`src/rtl/proc_pkg.sv`:
```
// Shared processor constants and helpers used by the fetch-side blocks.
package proc_pkg;

    localparam int PC_W      = 12;  // program-counter width
    localparam int OFS_W     = 8;   // signed relative-branch offset width
    localparam int RAS_DEPTH = 8;   // return-address stack entries

    // Decoded stack operation for one cycle.
    typedef enum logic [1:0] {
        RAS_HOLD    = 2'b00,
        RAS_PUSH    = 2'b01,
        RAS_POP     = 2'b10,
        RAS_REPLACE = 2'b11
    } ras_op_e;

    // True when a PC_W-bit two's-complement value survives truncation to
    // 'width' bits, i.e. bits [PC_W-1:width-1] are all copies of the sign.
    function automatic logic fits_signed(input logic [PC_W-1:0] value, input int width);
        logic [PC_W-1:0] hi;
        hi = $signed(value) >>> (width - 1);
        return (hi == '0) || (hi == '1);
    endfunction

endpackage

```
`src/rtl/ras_regfile.sv`:
```
// DEPTH x T entry storage: one synchronous write port, one combinational read.
module ras_regfile
    import proc_pkg::*;
#(
    parameter int T     = PC_W,
    parameter int DEPTH = RAS_DEPTH,
    localparam int AW   = $clog2(DEPTH)
) (
    input  logic          Clk,
    input  logic          we,
    input  logic [AW-1:0] waddr,
    input  logic [T-1:0]  wdata,
    input  logic [AW-1:0] raddr,
    output logic [T-1:0]  rdata
);

    logic [T-1:0] mem [DEPTH];

    // Entry write; contents are intentionally never reset.
    always_ff @(posedge Clk) begin
        if (we) begin
            mem[waddr] <= wdata;
        end
    end

    assign rdata = mem[raddr];

endmodule

```
`src/rtl/return_addr_stack.sv`:
```
// Call/return stack feeding the fetch stage's relative-branch Target input.
//
// Command semantics: Push and Pop are single-cycle commands with no
// handshake; each is sampled on every posedge and is always accepted.
// A Push while Full or a Pop while Empty is dropped and recorded in the
// sticky Overflow/Underflow flags instead of back-pressuring the caller.
module return_addr_stack
    import proc_pkg::*;
#(
    parameter int T     = PC_W,
    parameter int DEPTH = RAS_DEPTH,
    parameter int OFS_W = proc_pkg::OFS_W,
    localparam int AW   = $clog2(DEPTH),
    localparam int CW   = $clog2(DEPTH) + 1
) (
    input  logic          Clk,
    input  logic          Reset,
    input  logic          Start,
    input  logic          Push,
    input  logic          Pop,
    input  logic [T-1:0]  ProgCtr,
    output logic [T-1:0]  Target,
    output logic [T-1:0]  TopAddr,
    output logic [CW-1:0] Count,
    output logic          Empty,
    output logic          Full,
    output logic          Overflow,
    output logic          Underflow,
    output logic          RangeErr
);

    logic [CW-1:0] count_q, count_d;
    logic          ovf_q, ovf_d;
    logic          unf_q, unf_d;
    logic [CW-1:0] count_m1;
    logic [AW-1:0] top_idx;
    logic [AW-1:0] waddr;
    logic          we;
    logic [T-1:0]  top_rd;
    logic [T-1:0]  ret_addr;
    ras_op_e       op;

    assign count_m1 = count_q - 1'b1;
    assign top_idx  = count_m1[AW-1:0];
    assign ret_addr = ProgCtr + 1'b1;
    assign Empty    = (count_q == '0);
    assign Full     = (count_q == CW'(DEPTH));

    ras_regfile #(
        .T     (T),
        .DEPTH (DEPTH)
    ) u_regfile (
        .Clk   (Clk),
        .we    (we & ~Reset & ~Start),
        .waddr (waddr),
        .wdata (ret_addr),
        .raddr (top_idx),
        .rdata (top_rd)
    );

    // Decode the two command lines into one operation.
    always_comb begin
        op = RAS_HOLD;
        case ({Pop, Push})
            2'b01:   op = RAS_PUSH;
            2'b10:   op = RAS_POP;
            2'b11:   op = RAS_REPLACE;
            default: op = RAS_HOLD;
        endcase
    end

    // Next count, flag updates and entry write for the decoded operation.
    always_comb begin
        we      = 1'b0;
        waddr   = count_q[AW-1:0];
        count_d = count_q;
        ovf_d   = ovf_q;
        unf_d   = unf_q;
        case (op)
            RAS_PUSH: begin
                if (Full) begin
                    ovf_d = 1'b1;
                end else begin
                    we      = 1'b1;
                    count_d = count_q + 1'b1;
                end
            end
            RAS_POP: begin
                if (Empty) begin
                    unf_d = 1'b1;
                end else begin
                    count_d = count_m1;
                end
            end
            RAS_REPLACE: begin
                // Return immediately followed by a call: overwrite the top.
                // On an empty stack the pop part fails and the push proceeds.
                we = 1'b1;
                if (Empty) begin
                    unf_d   = 1'b1;
                    count_d = CW'(1);
                end else begin
                    waddr = top_idx;
                end
            end
            default: begin
            end
        endcase
    end

    // Pointer and sticky flags; Start clears exactly like Reset.
    always_ff @(posedge Clk) begin
        if (Reset || Start) begin
            count_q <= '0;
            ovf_q   <= 1'b0;
            unf_q   <= 1'b0;
        end else begin
            count_q <= count_d;
            ovf_q   <= ovf_d;
            unf_q   <= unf_d;
        end
    end

    // Zero-latency return offset: fetch adds it to ProgCtr on the pop edge.
    always_comb begin
        Target   = '0;
        RangeErr = 1'b0;
        if (Pop && !Empty) begin
            Target   = top_rd - ProgCtr;
            RangeErr = ~fits_signed(Target, OFS_W);
        end
    end

    assign TopAddr   = Empty ? '0 : top_rd;
    assign Count     = count_q;
    assign Overflow  = ovf_q;
    assign Underflow = unf_q;

endmodule
```
`config.mk`:
```
export PLATFORM = ihp-sg13g2
export DESIGN_NAME = return_addr_stack
export DESIGN_NICKNAME = d
export VERILOG_FILES = /design/src/rtl/proc_pkg.sv /design/src/rtl/ras_regfile.sv /design/src/rtl/return_addr_stack.sv
export SDC_FILE = /design/constraint.sdc
export NUM_CORES = 1
export LEC_CHECK = 0
export BUFFER_PORTS_ARGS = -buffer_cell sg13g2_buf_4
export CORE_MARGIN = 22
export CORE_UTILIZATION = 40
export DETAILED_ROUTE_END_ITERATION = 10
export GPL_TIMING_DRIVEN = 1
export SLEW_MARGIN = 30
export SYNTH_ARGS = -nofsm -noshare
export SYNTH_HDL_FRONTEND = slang
export SYNTH_HIERARCHICAL = 1
export SYNTH_SLANG_ARGS = --single-unit
```
`constraint.sdc`:
```
create_clock -name Clk -period 11.1 [get_ports Clk]
set_input_delay 3.33 -clock Clk [delete_from_list [all_inputs] [get_ports Clk]]
set_output_delay 3.33 -clock Clk [all_outputs]
set_load 0.005 [all_outputs]
```
==> report_table.html, run 1 <==
<table>
<tr><th>Metric</th><th>Value</th></tr>
<tr><th colspan="2">Clock tree</th></tr>
<tr><td>Number of H-tree branching levels</td><td>4</td></tr>
<tr><td>Count of clock tree sinks</td><td>102</td></tr>
<tr><td>Clock tree from TritonCTS</td><td>built</td></tr>
<tr><td>Root buffer cell</td><td>sg13g2_buf_8</td></tr>
<tr><td>Clock insertion delay at the later pin of the skew report</td><td>0.30 ns</td></tr>
<tr><td># resized after CTS</td><td>0</td></tr>
<tr><td>Cts bufs inserted</td><td>17</td></tr>
<tr><td>Clk slew on worst S/H paths</td><td>approximately 0.03 ns</td></tr>
<tr><td>Post-CTS setup-driven buffer insertion count</td><td>0</td></tr>
<tr><td>Worst-case clock buffer depth</td><td>2</td></tr>
<tr><td># hold bufs at CTS</td><td>0</td></tr>
<tr><th colspan="2">Routing</th></tr>
<tr><td>Routed length on Metal2</td><td>10.57 mm</td></tr>
<tr><td>DR top layer</td><td>Metal4</td></tr>
<tr><td>Metal4 Wirelength</td><td>around 320 um</td></tr>
<tr><td>Iteration-0 DRC count of the detailed router</td><td>~150</td></tr>
<tr><td>Final routed wirelength across all metal layers</td><td>19.70 mm</td></tr>
<tr><td>Number of routed nets with antenna violations</td><td>0</td></tr>
<tr><td>DR pass1 iterations</td><td>4</td></tr>
<tr><td>Count of unresolved DRC violations after routing</td><td>0</td></tr>
<tr><td>Total length of routed Metal3 wires</td><td>approximately 8.8 mm</td></tr>
<tr><td>Via count</td><td>3953</td></tr>
<tr><td>Routed vias/inst</td><td>5.935</td></tr>
<tr><td>WL/cell</td><td>roughly 30 um</td></tr>
<tr><th colspan="2">Setup path</th></tr>
<tr><td>Critical path startpoint</td><td>ProgCtr[1]</td></tr>
<tr><td>Crit path arrival time</td><td>5.17 ns</td></tr>
<tr><td>R2r startpoint</td><td>Count[2]</td></tr>
<tr><td>Most frequent cell on the critical path</td><td>sg13g2_o21ai_1</td></tr>
<tr><td>Path type of the worst setup path</td><td>in -&gt; out</td></tr>
<tr><td>Reg2Reg Setup Slack</td><td>9.07 ns</td></tr>
<tr><td>Peak fanout along the critical path</td><td>7</td></tr>
<tr><td>Critical path cell sequence</td><td>buf_4 -&gt; nor2b_2 -&gt; o21ai_1 -&gt; o21ai_1 -&gt; nor3_1 -&gt; a221oi_1 -&gt; nor3_2 -&gt; o21ai_1 -&gt; a221oi_1 -&gt; xnor2_1 -&gt; mux2_1 -&gt; buf_4</td></tr>
<tr><td>Worst-path cell with the longest stage delay</td><td>sg13g2_nor3_1</td></tr>
<tr><td>CP Buf/Inv Count</td><td>2</td></tr>
<tr><td>Critical Path Source Type</td><td>primary input</td></tr>
<tr><td>Required time reported for the critical path endpoint</td><td>7.77 ns</td></tr>
<tr><td>Endpoint class of the critical path</td><td>output port</td></tr>
<tr><td>Top cell family by delay on the critical path</td><td>compound AO/OA/AOI/OAI gates</td></tr>
<tr><td>Maximum single-stage delay on the critical path</td><td>between 0.2 and 0.25 ns</td></tr>
<tr><th colspan="2">Placed design</th></tr>
<tr><td>Half-perimeter wire length after placement</td><td>around 15 mm</td></tr>
<tr><td>Cell count after placement</td><td>639</td></tr>
<tr><td>Place WS</td><td>approximately 2.6 ns</td></tr>
<tr><td>Placer Congestion</td><td>0.4977</td></tr>
<tr><td>Buffers on Ports</td><td>49</td></tr>
<tr><td>Placed instance area</td><td>11720 um2</td></tr>
<tr><th colspan="2">GRT</th></tr>
<tr><td>Largest net degree at the start of global routing</td><td>17</td></tr>
<tr><td>Total routing resource utilization after global routing</td><td>0.06408</td></tr>
<tr><td>Number of antenna violations at the first check in global routing</td><td>0</td></tr>
<tr><td>Via count of the first global-routing pass</td><td>4248</td></tr>
<tr><td>Grt ovf</td><td>0</td></tr>
<tr><td>Global-route wire length before repair</td><td>29.92 mm</td></tr>
<tr><th colspan="2">Floorplanning</th></tr>
<tr><td>Die outline width</td><td>205.4 um</td></tr>
<tr><td>Row Count</td><td>42</td></tr>
<tr><td>Initial cell density of the core</td><td>0.4070</td></tr>
<tr><td>Core footprint</td><td>25600 um2</td></tr>
<tr><td>Top Ports</td><td>50</td></tr>
<tr><td>DIE HEIGHT</td><td>205.4 um</td></tr>
<tr><td>Tapcell Cnt</td><td>0</td></tr>
<tr><td>Total die area</td><td>42200 um2</td></tr>
<tr><th colspan="2">Logic synthesis</th></tr>
<tr><td>Yosys cell types</td><td>33</td></tr>
<tr><td>Post-Synthesis Mean Instance Area</td><td>21.31 um2</td></tr>
<tr><td>Total number of yosys warnings</td><td>4</td></tr>
<tr><td>Synth area leaders</td><td>sg13g2_dfrbpq_1 (48%), sg13g2_mux2_1 (19%), sg13g2_mux4_1 (8.8%), sg13g2_xnor2_1 (3.2%), sg13g2_nor2_1 (2.8%)</td></tr>
<tr><td>Portion of synthesized cell area occupied by the leading cell type</td><td>0.4795</td></tr>
<tr><td>Prevailing post-synth register cell</td><td>sg13g2_dfrbpq_1</td></tr>
<tr><td>Sequential fraction of the synthesis area</td><td>0.4795</td></tr>
<tr><td>Seq cells post-synth</td><td>102</td></tr>
<tr><td>Mux share of post-synthesis cell area</td><td>0.2792</td></tr>
<tr><td>Area share of and/or/nand/nor cells after synthesis</td><td>0.1189</td></tr>
<tr><td>Post-synthesis xor/xnor area fraction</td><td>0.04318</td></tr>
<tr><td>Cell type contributing the most total cell area after synthesis</td><td>sg13g2_dfrbpq_1</td></tr>
<tr><td>Area of the mapped netlist</td><td>roughly 10000 um2</td></tr>
<tr><td>Fraction of the mapped netlist area in compound gates</td><td>0.04074</td></tr>
<tr><td>Dominant combinational cell family by area after synthesis</td><td>multiplexers</td></tr>
<tr><td>Synth Instances</td><td>489</td></tr>
<tr><th colspan="2">Power and ir drop</th></tr>
<tr><td>Total power per unit cell area</td><td>74.63 nW/um2</td></tr>
<tr><td>Leakage power figure</td><td>between 800 and 900 nW</td></tr>
<tr><td>Worst vdd rail ir drop</td><td>0.002634 V</td></tr>
<tr><th colspan="2">Outcome</th></tr>
<tr><td>Result of the run</td><td>complete, but fails checks</td></tr>
<tr><td>Failing checks</td><td>fanout limit</td></tr>
<tr><th colspan="2">Final layout</th></tr>
<tr><td>Final standard cell count with taps included and fillers excluded</td><td>666</td></tr>
<tr><td>Area of the multi-input gates</td><td>5024 um2</td></tr>
<tr><td>Util after Layout</td><td>0.4890</td></tr>
<tr><td>Fill cell total of the finished layout</td><td>1457</td></tr>
<tr><td>Area added between synthesis and finish</td><td>20.14%</td></tr>
<tr><td>Layout cell share with drive strength beyond 1</td><td>0.1171</td></tr>
<tr><td>Post-route cell area</td><td>12520 um2</td></tr>
<tr><td>Nets</td><td>a little under 700</td></tr>
<tr><td>FF/Latch Area</td><td>4997 um2</td></tr>
<tr><td>Antenna diode count</td><td>0</td></tr>
<tr><th colspan="2">STA</th></tr>
<tr><td>Worst slew margin relative to its limit</td><td>0.6930</td></tr>
<tr><td>Total of endpoints with negative setup slack in the final report</td><td>0</td></tr>
<tr><td>Max Freq</td><td>~120 MHz</td></tr>
<tr><td>Setup repair after global routing missed its margin</td><td>false</td></tr>
<tr><td>Post-Route Setup TNS</td><td>0 ns</td></tr>
<tr><td>Crit share post-route</td><td>0.7659</td></tr>
<tr><td>Total count of max-transition violations in the final report</td><td>0</td></tr>
<tr><td>Slew @ Worst Pin</td><td>0.7698 ns</td></tr>
<tr><td>Max-fanout violation count</td><td>1</td></tr>
<tr><td>Time the worst path needs with I/O delays and setup</td><td>roughly 8.5 ns</td></tr>
<tr><td>Final setup margin</td><td>2.599 ns</td></tr>
<tr><td>Post-Route Skew</td><td>0.004312 ns</td></tr>
<tr><td>Number of hold violations in the final report</td><td>0</td></tr>
<tr><th colspan="2">Worst hold path</th></tr>
<tr><td>Min-delay src</td><td>Overflow</td></tr>
<tr><td>HP Class</td><td>reg -&gt; reg</td></tr>
<tr><th colspan="2">Run</th></tr>
<tr><td>Maximum Capacitance Violations</td><td>0</td></tr>
</table>
[where the power goes]
part | switching [mW] | internal (mW)
clock network | 0.112 | 0.219
registers | 0.00771 | 0.530
logic | 0.0304 | 0.0352
[area by class of cell]
| class | count | area share |
|---|---|---|
| multi-input combinational | 349 | 0.4012 |
| sequential | 102 | 0.3991 |
| clock buffer | 17 | 0.05985 |
| clock inverter | 10 | 0.004347 |
| timing repair buffer | 73 | 0.07071 |
| tie | 102 | 0.05912 |
| inverter | 13 | 0.005651 |
[metal layers]
layer   GRT usage  vias to the layer above
Metal1          -                     2084
Metal2     0.1576                     1807
Metal3     0.1040                       62
Metal4  0.0006317                        0
Metal5          0                        -
[sequential cells by signal, summed over array words and instances (netlist names)]
signal and count:
Count 4, Underflow 1, Overflow 1, u_regfile/mem 96
[cell usage after synthesis, types with 4 or more instances]
master             n
sg13g2_a21oi_1    17
sg13g2_inv_1      13
sg13g2_buf_8       7
sg13g2_xor2_1      8
sg13g2_a221oi_1    6
sg13g2_xnor2_1    23
sg13g2_buf_1       9
sg13g2_nand3_1     6
sg13g2_nand2b_1   19
sg13g2_or2_1       4
sg13g2_nor2b_1    19
sg13g2_nand2_1    22
sg13g2_nor2_1     40
sg13g2_dfrbpq_1  102
sg13g2_o21ai_1    16
sg13g2_mux4_1     24
sg13g2_nor3_1      9
sg13g2_nor2_2      6
sg13g2_buf_4       4
sg13g2_mux2_1    110
[worst register-to-register path, stage delays in order (launching register included)]
cell and delay [ns]:
sg13g2_dfrbpq_1 0.18, sg13g2_buf_1 0.13, sg13g2_nor2_1 0.13, sg13g2_and2_1 0.12
sg13g2_buf_1 0.18, sg13g2_nor3_1 0.08, sg13g2_a21o_1 0.13, sg13g2_nand2b_2 0.15
sg13g2_nor2_2 0.28, sg13g2_buf_1 0.31, sg13g2_mux2_1 0.22
[placed cells by master, fill, tap and decap left out, drive strengths merged]
master,Yosys,final
mux4,24,24
mux2,110,110
and4,2,2
and2,2,2
or2,5,5
tiehi,2,102
nand4,3,3
and3,2,2
a21oi,17,17
nand2,23,23
nand2b,21,21
xnor2,23,23
nor2,46,46
dfrbpq,102,102
o21ai,16,16
nor2b,20,20
a221oi,6,6
nor3,10,10
buf,23,90
nand3,6,6
xor2,8,8
inv,13,23
a21o,3,3
nor4,2,2
[cell families after synthesis]
kind of cell,count (synthesis)
buf+inv,36
xor+xnor,31
other cells,2
flops,102
mux,134
compound gates,42
simple gates,142
[per-stage QoR]
step           hold slack (ns)  power, mW
3_3_place_gp            0.2790     0.6055
2_1_floorplan           0.2693     0.5883
6_report                0.2853     0.9345
5_1_grt                 0.3102     0.9588
3_5_place_dp            0.2798     0.6071
4_1_cts                 0.2886     0.9392
[worst paths after layout]
kind | cells past startpoint | to
setup / recovery | 12 | RangeErr
hold / removal | 2 | Overflow
setup reg to reg | 10 | u_regfile/mem[6][9]
hold reg to reg | 2 | Overflow
(Power assumes the default switching activity.)
==> run 2: changes to the inputs <==
==> constraint.sdc (replaced) <==
create_clock -name Clk -period 7.5 [get_ports Clk]
set_input_delay 2.25 -clock Clk [delete_from_list [all_inputs] [get_ports Clk]]
set_output_delay 2.25 -clock Clk [all_outputs]
set_load 0.005 [all_outputs]
==> run 2 against run 1 <==
The flow still finishes with violations (fanout limit). Critical path depth did not move. Largest power group unchanged. Utilization did not move. Clock power rose by 47%. Non-clock buffer count did not move. Largest cell class unchanged. Power rose by 48%.
==> report_table.html, run 2 (synthesis results as in run 1) <==
<table>
<tr><th>Metric</th><th>Value</th></tr>
<tr><th colspan="2">Routing</th></tr>
<tr><td>Routed vias/inst</td><td>6.047</td></tr>
<tr><td>DR pass1 iterations</td><td>4</td></tr>
<tr><td>Via count</td><td>between 4000 and 5000</td></tr>
<tr><td>Final routed wirelength across all metal layers</td><td>20.09 mm</td></tr>
<tr><td>WL/cell</td><td>between 30 and 40 um</td></tr>
<tr><td>Iteration-0 DRC count of the detailed router</td><td>184</td></tr>
<tr><td>Number of routed nets with antenna violations</td><td>0</td></tr>
<tr><td>Metal4 Wirelength</td><td>435 um</td></tr>
<tr><td>Total length of routed Metal3 wires</td><td>approximately 8.6 mm</td></tr>
<tr><td>Routed length on Metal2</td><td>11.01 mm</td></tr>
<tr><td>Count of unresolved DRC violations after routing</td><td>0</td></tr>
<tr><th colspan="2">Clock tree</th></tr>
<tr><td>Root buffer cell</td><td>sg13g2_buf_8</td></tr>
<tr><td>Cts bufs inserted</td><td>17</td></tr>
<tr><td>Worst-case clock buffer depth</td><td>2</td></tr>
<tr><td>Clock insertion delay at the later pin of the skew report</td><td>0.30 ns</td></tr>
<tr><td>Number of H-tree branching levels</td><td>4</td></tr>
<tr><td># hold bufs at CTS</td><td>0</td></tr>
<tr><td># resized after CTS</td><td>0</td></tr>
<tr><td>Clk slew on worst S/H paths</td><td>approximately 0.030 ns</td></tr>
<tr><td>Post-CTS setup-driven buffer insertion count</td><td>0</td></tr>
<tr><td>Count of clock tree sinks</td><td>102</td></tr>
<tr><td>Clock tree from TritonCTS</td><td>built</td></tr>
<tr><th colspan="2">Worst hold path</th></tr>
<tr><td>HP Class</td><td>reg -&gt; reg</td></tr>
<tr><th colspan="2">Floorplanning</th></tr>
<tr><td>Total die area</td><td>42200 um2</td></tr>
<tr><td>DIE HEIGHT</td><td>between 200 and 250 um</td></tr>
<tr><td>Top Ports</td><td>50</td></tr>
<tr><td>Die outline width</td><td>205.4 um</td></tr>
<tr><td>Row Count</td><td>42</td></tr>
<tr><td>Core footprint</td><td>between 20000 and 30000 um2</td></tr>
<tr><td>Initial cell density of the core</td><td>0.4070</td></tr>
<tr><td>Tapcell Cnt</td><td>0</td></tr>
<tr><th colspan="2">Setup path</th></tr>
<tr><td>Endpoint of the worst-slack reg-to-reg timing path</td><td>u_regfile/mem[6][9]</td></tr>
<tr><td>Critical path startpoint</td><td>ProgCtr[0]</td></tr>
<tr><td>Crit path arrival time</td><td>4.12 ns</td></tr>
<tr><td>Required time reported for the critical path endpoint</td><td>between 5 and 6 ns</td></tr>
<tr><td>Endpoint class of the critical path</td><td>output port</td></tr>
<tr><td>Path type of the worst setup path</td><td>in -&gt; out</td></tr>
<tr><td>R2r startpoint</td><td>Count[2]</td></tr>
<tr><td>Peak fanout along the critical path</td><td>6</td></tr>
<tr><td>Critical Path Source Type</td><td>primary input</td></tr>
<tr><td>Destination of the critical timing path</td><td>RangeErr</td></tr>
<tr><td>Reg2Reg Setup Slack</td><td>5.45 ns</td></tr>
<tr><td>R2r worst-path depth</td><td>10</td></tr>
<tr><th colspan="2">Run</th></tr>
<tr><td>Maximum Capacitance Violations</td><td>0</td></tr>
<tr><th colspan="2">STA</th></tr>
<tr><td>Max Freq</td><td>157.0 MHz</td></tr>
<tr><td>Total count of max-transition violations in the final report</td><td>0</td></tr>
<tr><td>Setup repair after global routing missed its margin</td><td>false</td></tr>
<tr><td>Max-fanout violation count</td><td>1</td></tr>
<tr><td>Total of endpoints with negative setup slack in the final report</td><td>0</td></tr>
<tr><td>Post-Route Setup TNS</td><td>0 ns</td></tr>
<tr><td>Slew @ Worst Pin</td><td>0.7632 ns</td></tr>
<tr><td>Post-Route Skew</td><td>0.008184 ns</td></tr>
<tr><td>Worst slew margin relative to its limit</td><td>0.6956</td></tr>
<tr><td>Number of hold violations in the final report</td><td>0</td></tr>
<tr><td>Time the worst path needs with I/O delays and setup</td><td>6.369 ns</td></tr>
<tr><td>Crit share post-route</td><td>0.8492</td></tr>
<tr><th colspan="2">Final layout</th></tr>
<tr><td>Max FFs per register</td><td>between 90 and 100</td></tr>
<tr><td>Largest register by flop count</td><td>u_regfile/mem</td></tr>
<tr><td>Layout cell share with drive strength beyond 1</td><td>0.1171</td></tr>
<tr><td>Nets</td><td>675</td></tr>
<tr><td>Antenna diode count</td><td>0</td></tr>
<tr><td>Highest-count cells in the layout ignoring fill and taps</td><td>sg13g2_mux2_1 (110), sg13g2_dfrbpq_1 (102), sg13g2_tiehi (102)</td></tr>
<tr><td>Most frequent standard cell in the layout excluding fill and tap cells</td><td>sg13g2_mux2_1</td></tr>
<tr><td>Area added between synthesis and finish</td><td>20.14%</td></tr>
<tr><th colspan="2">Power and ir drop</th></tr>
<tr><td>Worst vdd rail ir drop</td><td>0.001607 V</td></tr>
<tr><td>Total power consumption of the routed design</td><td>1.383 mW</td></tr>
<tr><td>Total power per unit cell area</td><td>110.4 nW/um2</td></tr>
<tr><td>Leakage power figure</td><td>~900 nW</td></tr>
<tr><th colspan="2">GRT</th></tr>
<tr><td>Grt ovf</td><td>0</td></tr>
<tr><td>Global-route wire length before repair</td><td>30.67 mm</td></tr>
<tr><td>Total routing resource utilization after global routing</td><td>0.06496</td></tr>
<tr><td>Number of antenna violations at the first check in global routing</td><td>0</td></tr>
<tr><td>Largest net degree at the start of global routing</td><td>17</td></tr>
<tr><td>Via count of the first global-routing pass</td><td>4289</td></tr>
<tr><th colspan="2">Placed design</th></tr>
<tr><td>Buffers on Ports</td><td>49</td></tr>
<tr><td>Half-perimeter wire length after placement</td><td>15.23 mm</td></tr>
<tr><td>Placer Congestion</td><td>0.4942</td></tr>
<tr><th colspan="2">Outcome</th></tr>
<tr><td>Failing checks</td><td>fanout limit</td></tr>
<tr><td>Result of the run</td><td>complete, but fails checks</td></tr>
</table>
## run 2: cell counts in the layout (fill, tap and decap cells not counted)
No cell type changed its count.
## run 2: how the worst min path moves through the flow
stage                           end      start  cells past startpoint
after floorplan            Overflow   Overflow                      2
after global placement    Underflow  Underflow                      2
after detailed placement  Underflow  Underflow                      2
after CTS                 Underflow  Underflow                      2
after global routing      Underflow  Underflow                      2
final                     Underflow  Underflow                      2
## run 2: metrics by stage
stage	worst slack [ns]	cells	hold WS, ns	utilization	cell area [um2]
2_1_floorplan	1.604	589	0.2693	-	11150
3_3_place_gp	1.268	639	0.2775	0.4576	11720
3_5_place_dp	1.169	639	0.2789	0.4576	11720
4_1_cts	1.165	666	0.2887	0.4890	12520
5_1_grt	0.9081	666	0.3083	0.4890	12520
6_report	1.131	666	0.2841	0.4890	12520
## run 2: report_power, final
group	switching [mW]	internal (mW)	total, mW
registers	0.0122	0.784	0.796
clock network	0.165	0.323	0.489
logic	0.0456	0.0521	0.0978
## run 2: critical path, cell delays in order
cell and delay (ns):
sg13g2_buf_4 0.08, sg13g2_nor2b_1 0.14, sg13g2_o21ai_1 0.15, sg13g2_o21ai_1 0.15, sg13g2_o21ai_1 0.17, sg13g2_o21ai_1 0.18
sg13g2_nand4_1 0.19, sg13g2_o21ai_1 0.23, sg13g2_a221oi_1 0.15, sg13g2_xnor2_1 0.14, sg13g2_mux2_1 0.20, sg13g2_buf_4 0.08
## run 2: per-layer routing
metal,track usage,share of wire,vias to the layer above
Metal1,-,-,2082
Metal2,0.1639,0.55,1865
Metal5,0,0.00030,-
Metal3,0.1027,0.43,78
Metal4,0,0.022,2
## run 2: final cells by class
class | count | area, um2
Clock inverter | 10 | 54.43
Fill cell | 1415 | 13080
Clock buffer | 17 | 749.3
Sequential cell | 102 | 4997
Multi-Input combinational cell | 349 | 5024
Inverter | 13 | 70.76
Tie cell | 102 | 740.3
Timing Repair Buffer | 73 | 885.4
==> run 3: changes to the inputs <==
==> constraint.sdc (replaced) <==
create_clock -name Clk -period 6.5 [get_ports Clk]
set_input_delay 1.95 -clock Clk [delete_from_list [all_inputs] [get_ports Clk]]
set_output_delay 1.95 -clock Clk [all_outputs]
set_load 0.005 [all_outputs]
==> run 3 against run 2 <==
The run still ends with fanout limit unresolved. Critical path depth unchanged. First-iteration DRC count up 2.7%. Flip-flop and latch count unchanged. Via count unchanged. Highest routed layer is now Metal4. Worst setup slack worse by 0.32 ns.
==> report_table.html, run 3 (synthesis results as in run 1) <==
<table>
<tr><th>Metric</th><th>Value</th></tr>
<tr><th colspan="2">Setup path</th></tr>
<tr><td>Crit path arrival time</td><td>3.74 ns</td></tr>
<tr><td>Path type of the worst setup path</td><td>in -&gt; out</td></tr>
<tr><td>Required time reported for the critical path endpoint</td><td>4.55 ns</td></tr>
<tr><td>Reg2Reg Setup Slack</td><td>4.24 ns</td></tr>
<tr><td>Critical Path Source Type</td><td>primary input</td></tr>
<tr><td>Most frequent cell on the critical path</td><td>sg13g2_o21ai_1</td></tr>
<tr><td>Endpoint class of the critical path</td><td>output port</td></tr>
<tr><td>Maximum single-stage delay on the critical path</td><td>0.21 ns</td></tr>
<tr><td>Worst-path cell with the longest stage delay</td><td>sg13g2_o21ai_1</td></tr>
<tr><td>Peak fanout along the critical path</td><td>7</td></tr>
<tr><td>Critical path cell sequence</td><td>buf_4 -&gt; nor2b_2 -&gt; o21ai_1 -&gt; o21ai_1 -&gt; o21ai_1 -&gt; o21ai_1 -&gt; nand4_1 -&gt; o21ai_1 -&gt; a221oi_1 -&gt; xnor2_1 -&gt; mux2_1 -&gt; buf_4</td></tr>
<tr><th colspan="2">GRT</th></tr>
<tr><td>Most used routing layer in global routing</td><td>Metal2</td></tr>
<tr><td>Total routing resource utilization after global routing</td><td>0.06572</td></tr>
<tr><td>Largest net degree at the start of global routing</td><td>17</td></tr>
<tr><td>Number of antenna violations at the first check in global routing</td><td>0</td></tr>
<tr><td>Metal4 track utilization from global routing</td><td>0.002000</td></tr>
<tr><td>Metal3 usage in global routing</td><td>0.1060</td></tr>
<tr><td>Global-route wire length before repair</td><td>around 31 mm</td></tr>
<tr><td>GR Util Metal2</td><td>0.1612</td></tr>
<tr><td>Via count of the first global-routing pass</td><td>between 4000 and 5000</td></tr>
<tr><td>Grt ovf</td><td>0</td></tr>
<tr><th colspan="2">Final layout</th></tr>
<tr><td>Max FFs per register</td><td>96</td></tr>
<tr><td>Largest register by flop count</td><td>u_regfile/mem</td></tr>
<tr><td>Final standard cell count with taps included and fillers excluded</td><td>between 600 and 700</td></tr>
<tr><td>Antenna diode count</td><td>0</td></tr>
<tr><td>Area added between synthesis and finish</td><td>20.16%</td></tr>
<tr><td>Highest-count cells in the layout ignoring fill and taps</td><td>sg13g2_mux2_1 (110), sg13g2_dfrbpq_1 (102), sg13g2_tiehi (102)</td></tr>
<tr><td>Post-route cell area</td><td>12520 um2</td></tr>
<tr><td>Layout cell share with drive strength beyond 1</td><td>0.1186</td></tr>
<tr><td>Most frequent standard cell in the layout excluding fill and tap cells</td><td>sg13g2_mux2_1</td></tr>
<tr><td>Util after Layout</td><td>0.4891</td></tr>
<tr><td>Nets</td><td>675</td></tr>
<tr><th colspan="2">Placed design</th></tr>
<tr><td>Buffers on Ports</td><td>49</td></tr>
<tr><td>Half-perimeter wire length after placement</td><td>15.05 mm</td></tr>
<tr><td>Placed instance area</td><td>approximately 12000 um2</td></tr>
<tr><td>Place WS</td><td>0.8335 ns</td></tr>
<tr><td>Cell count after placement</td><td>639</td></tr>
<tr><td>Placer Congestion</td><td>0.4970</td></tr>
<tr><th colspan="2">Routing</th></tr>
<tr><td>Routed vias/inst</td><td>a little over 6</td></tr>
<tr><td>Final routed wirelength across all metal layers</td><td>roughly 20 mm</td></tr>
<tr><td>Via count</td><td>4027</td></tr>
<tr><td>Metal4 Wirelength</td><td>356 um</td></tr>
<tr><td>Routed length on Metal2</td><td>10.85 mm</td></tr>
<tr><td>WL/cell</td><td>30.24 um</td></tr>
<tr><td>Iteration-0 DRC count of the detailed router</td><td>189</td></tr>
<tr><td>DR pass1 iterations</td><td>4</td></tr>
<tr><td>Number of routed nets with antenna violations</td><td>0</td></tr>
<tr><td>Count of unresolved DRC violations after routing</td><td>0</td></tr>
<tr><td>Total length of routed Metal3 wires</td><td>8.926 mm</td></tr>
<tr><th colspan="2">Clock tree</th></tr>
<tr><td>Clock tree from TritonCTS</td><td>built</td></tr>
<tr><td># resized after CTS</td><td>0</td></tr>
<tr><td>Number of H-tree branching levels</td><td>4</td></tr>
<tr><td>Clock insertion delay at the later pin of the skew report</td><td>0.31 ns</td></tr>
<tr><td>Root buffer cell</td><td>sg13g2_buf_8</td></tr>
<tr><td>Clk slew on worst S/H paths</td><td>0.03 ns</td></tr>
<tr><td>Post-CTS setup-driven buffer insertion count</td><td>0</td></tr>
<tr><td>Count of clock tree sinks</td><td>102</td></tr>
<tr><td>Cts bufs inserted</td><td>17</td></tr>
<tr><td># hold bufs at CTS</td><td>0</td></tr>
<tr><td>Worst-case clock buffer depth</td><td>2</td></tr>
<tr><th colspan="2">Outcome</th></tr>
<tr><td>Result of the run</td><td>complete, but fails checks</td></tr>
<tr><td>Failing checks</td><td>fanout limit</td></tr>
<tr><th colspan="2">Floorplanning</th></tr>
<tr><td>Top Ports</td><td>50</td></tr>
<tr><td>Initial cell density of the core</td><td>0.4070</td></tr>
<tr><td>Tapcell Cnt</td><td>0</td></tr>
<tr><td>Core footprint</td><td>25600 um2</td></tr>
<tr><td>Total die area</td><td>42200 um2</td></tr>
<tr><td>Row Count</td><td>42</td></tr>
<tr><td>DIE HEIGHT</td><td>between 200 and 250 um</td></tr>
<tr><td>Die outline width</td><td>205.4 um</td></tr>
<tr><th colspan="2">STA</th></tr>
<tr><td>Worst hold slack after final layout</td><td>0.2876 ns</td></tr>
<tr><td>Slew @ Worst Pin</td><td>0.4977 ns</td></tr>
<tr><td>Final setup margin</td><td>0.8097 ns</td></tr>
<tr><td>Max Freq</td><td>175.7 MHz</td></tr>
<tr><td>Setup repair after global routing missed its margin</td><td>false</td></tr>
<tr><td>Total of endpoints with negative setup slack in the final report</td><td>0</td></tr>
<tr><td>Post-Route Skew</td><td>just over 0.006 ns</td></tr>
<tr><td>Number of hold violations in the final report</td><td>0</td></tr>
<tr><td>Total count of max-transition violations in the final report</td><td>0</td></tr>
<tr><td>Post-Route Setup TNS</td><td>0 ns</td></tr>
<tr><td>Max-fanout violation count</td><td>1</td></tr>
<tr><td>Time the worst path needs with I/O delays and setup</td><td>5.690 ns</td></tr>
<tr><td>Worst slew margin relative to its limit</td><td>0.8015</td></tr>
<tr><td>Crit share post-route</td><td>0.8754</td></tr>
<tr><th colspan="2">Power and ir drop</th></tr>
<tr><td>Leakage power figure</td><td>897.4 nW</td></tr>
<tr><td>Total power per unit cell area</td><td>127.6 nW/um2</td></tr>
<tr><td>Worst vdd rail ir drop</td><td>approximately 0.0016 V</td></tr>
<tr><td>Total power consumption of the routed design</td><td>1.598 mW</td></tr>
<tr><th colspan="2">Run</th></tr>
<tr><td>Maximum Capacitance Violations</td><td>0</td></tr>
<tr><th colspan="2">Worst hold path</th></tr>
<tr><td>HP Class</td><td>reg -&gt; reg</td></tr>
</table>
## run 3: cell types whose count changed in the layout (fill, tap and decap cells not counted)
cell          change
sg13g2_buf_1      -1
sg13g2_buf_2      +1
## run 3: worst max-delay path: cells and delay by family
kind                      cells  cell delay, ns
and+or+nand+nor               2            0.29
buffers and inverters         2            0.17
AOI/OAI and AO/OA             6            0.99
muxes                         1            0.19
xor gates and xnor gates      1            0.14
## run 3: report_power, final
part / internal (mW) / total (mW) / switching [mW]
sequential: 0.904 / 0.917 / 0.0131
clock: 0.373 / 0.568 / 0.194
combinational: 0.0599 / 0.112 / 0.0521
## run 3: layout make-up
cell class                      count  area, um2
Fill cell                        1422      13080
Multi-Input combinational cell    349       5024
Sequential cell                   102       4997
Clock buffer                       17      749.3
Timing Repair Buffer               73      887.2
Clock inverter                     10      54.43
Tie cell                          102      740.3
Inverter                           13      70.76
## run 3: path summary, 6_finish.rpt
path / from / end / cells after the start
max: ProgCtr[1] / RangeErr / 12
min: Underflow / Underflow / 2
max reg2reg: Count[2] / u_regfile/mem[4][3] / 10
min reg2reg: Underflow / Underflow / 2
## run 3: routing by layer
layer | share of wire | vias up
Metal1 | - | 2087
Metal2 | 0.54 | 1887
Metal3 | 0.44 | 53
Metal4 | 0.018 | 0
Metal5 | 0 | -
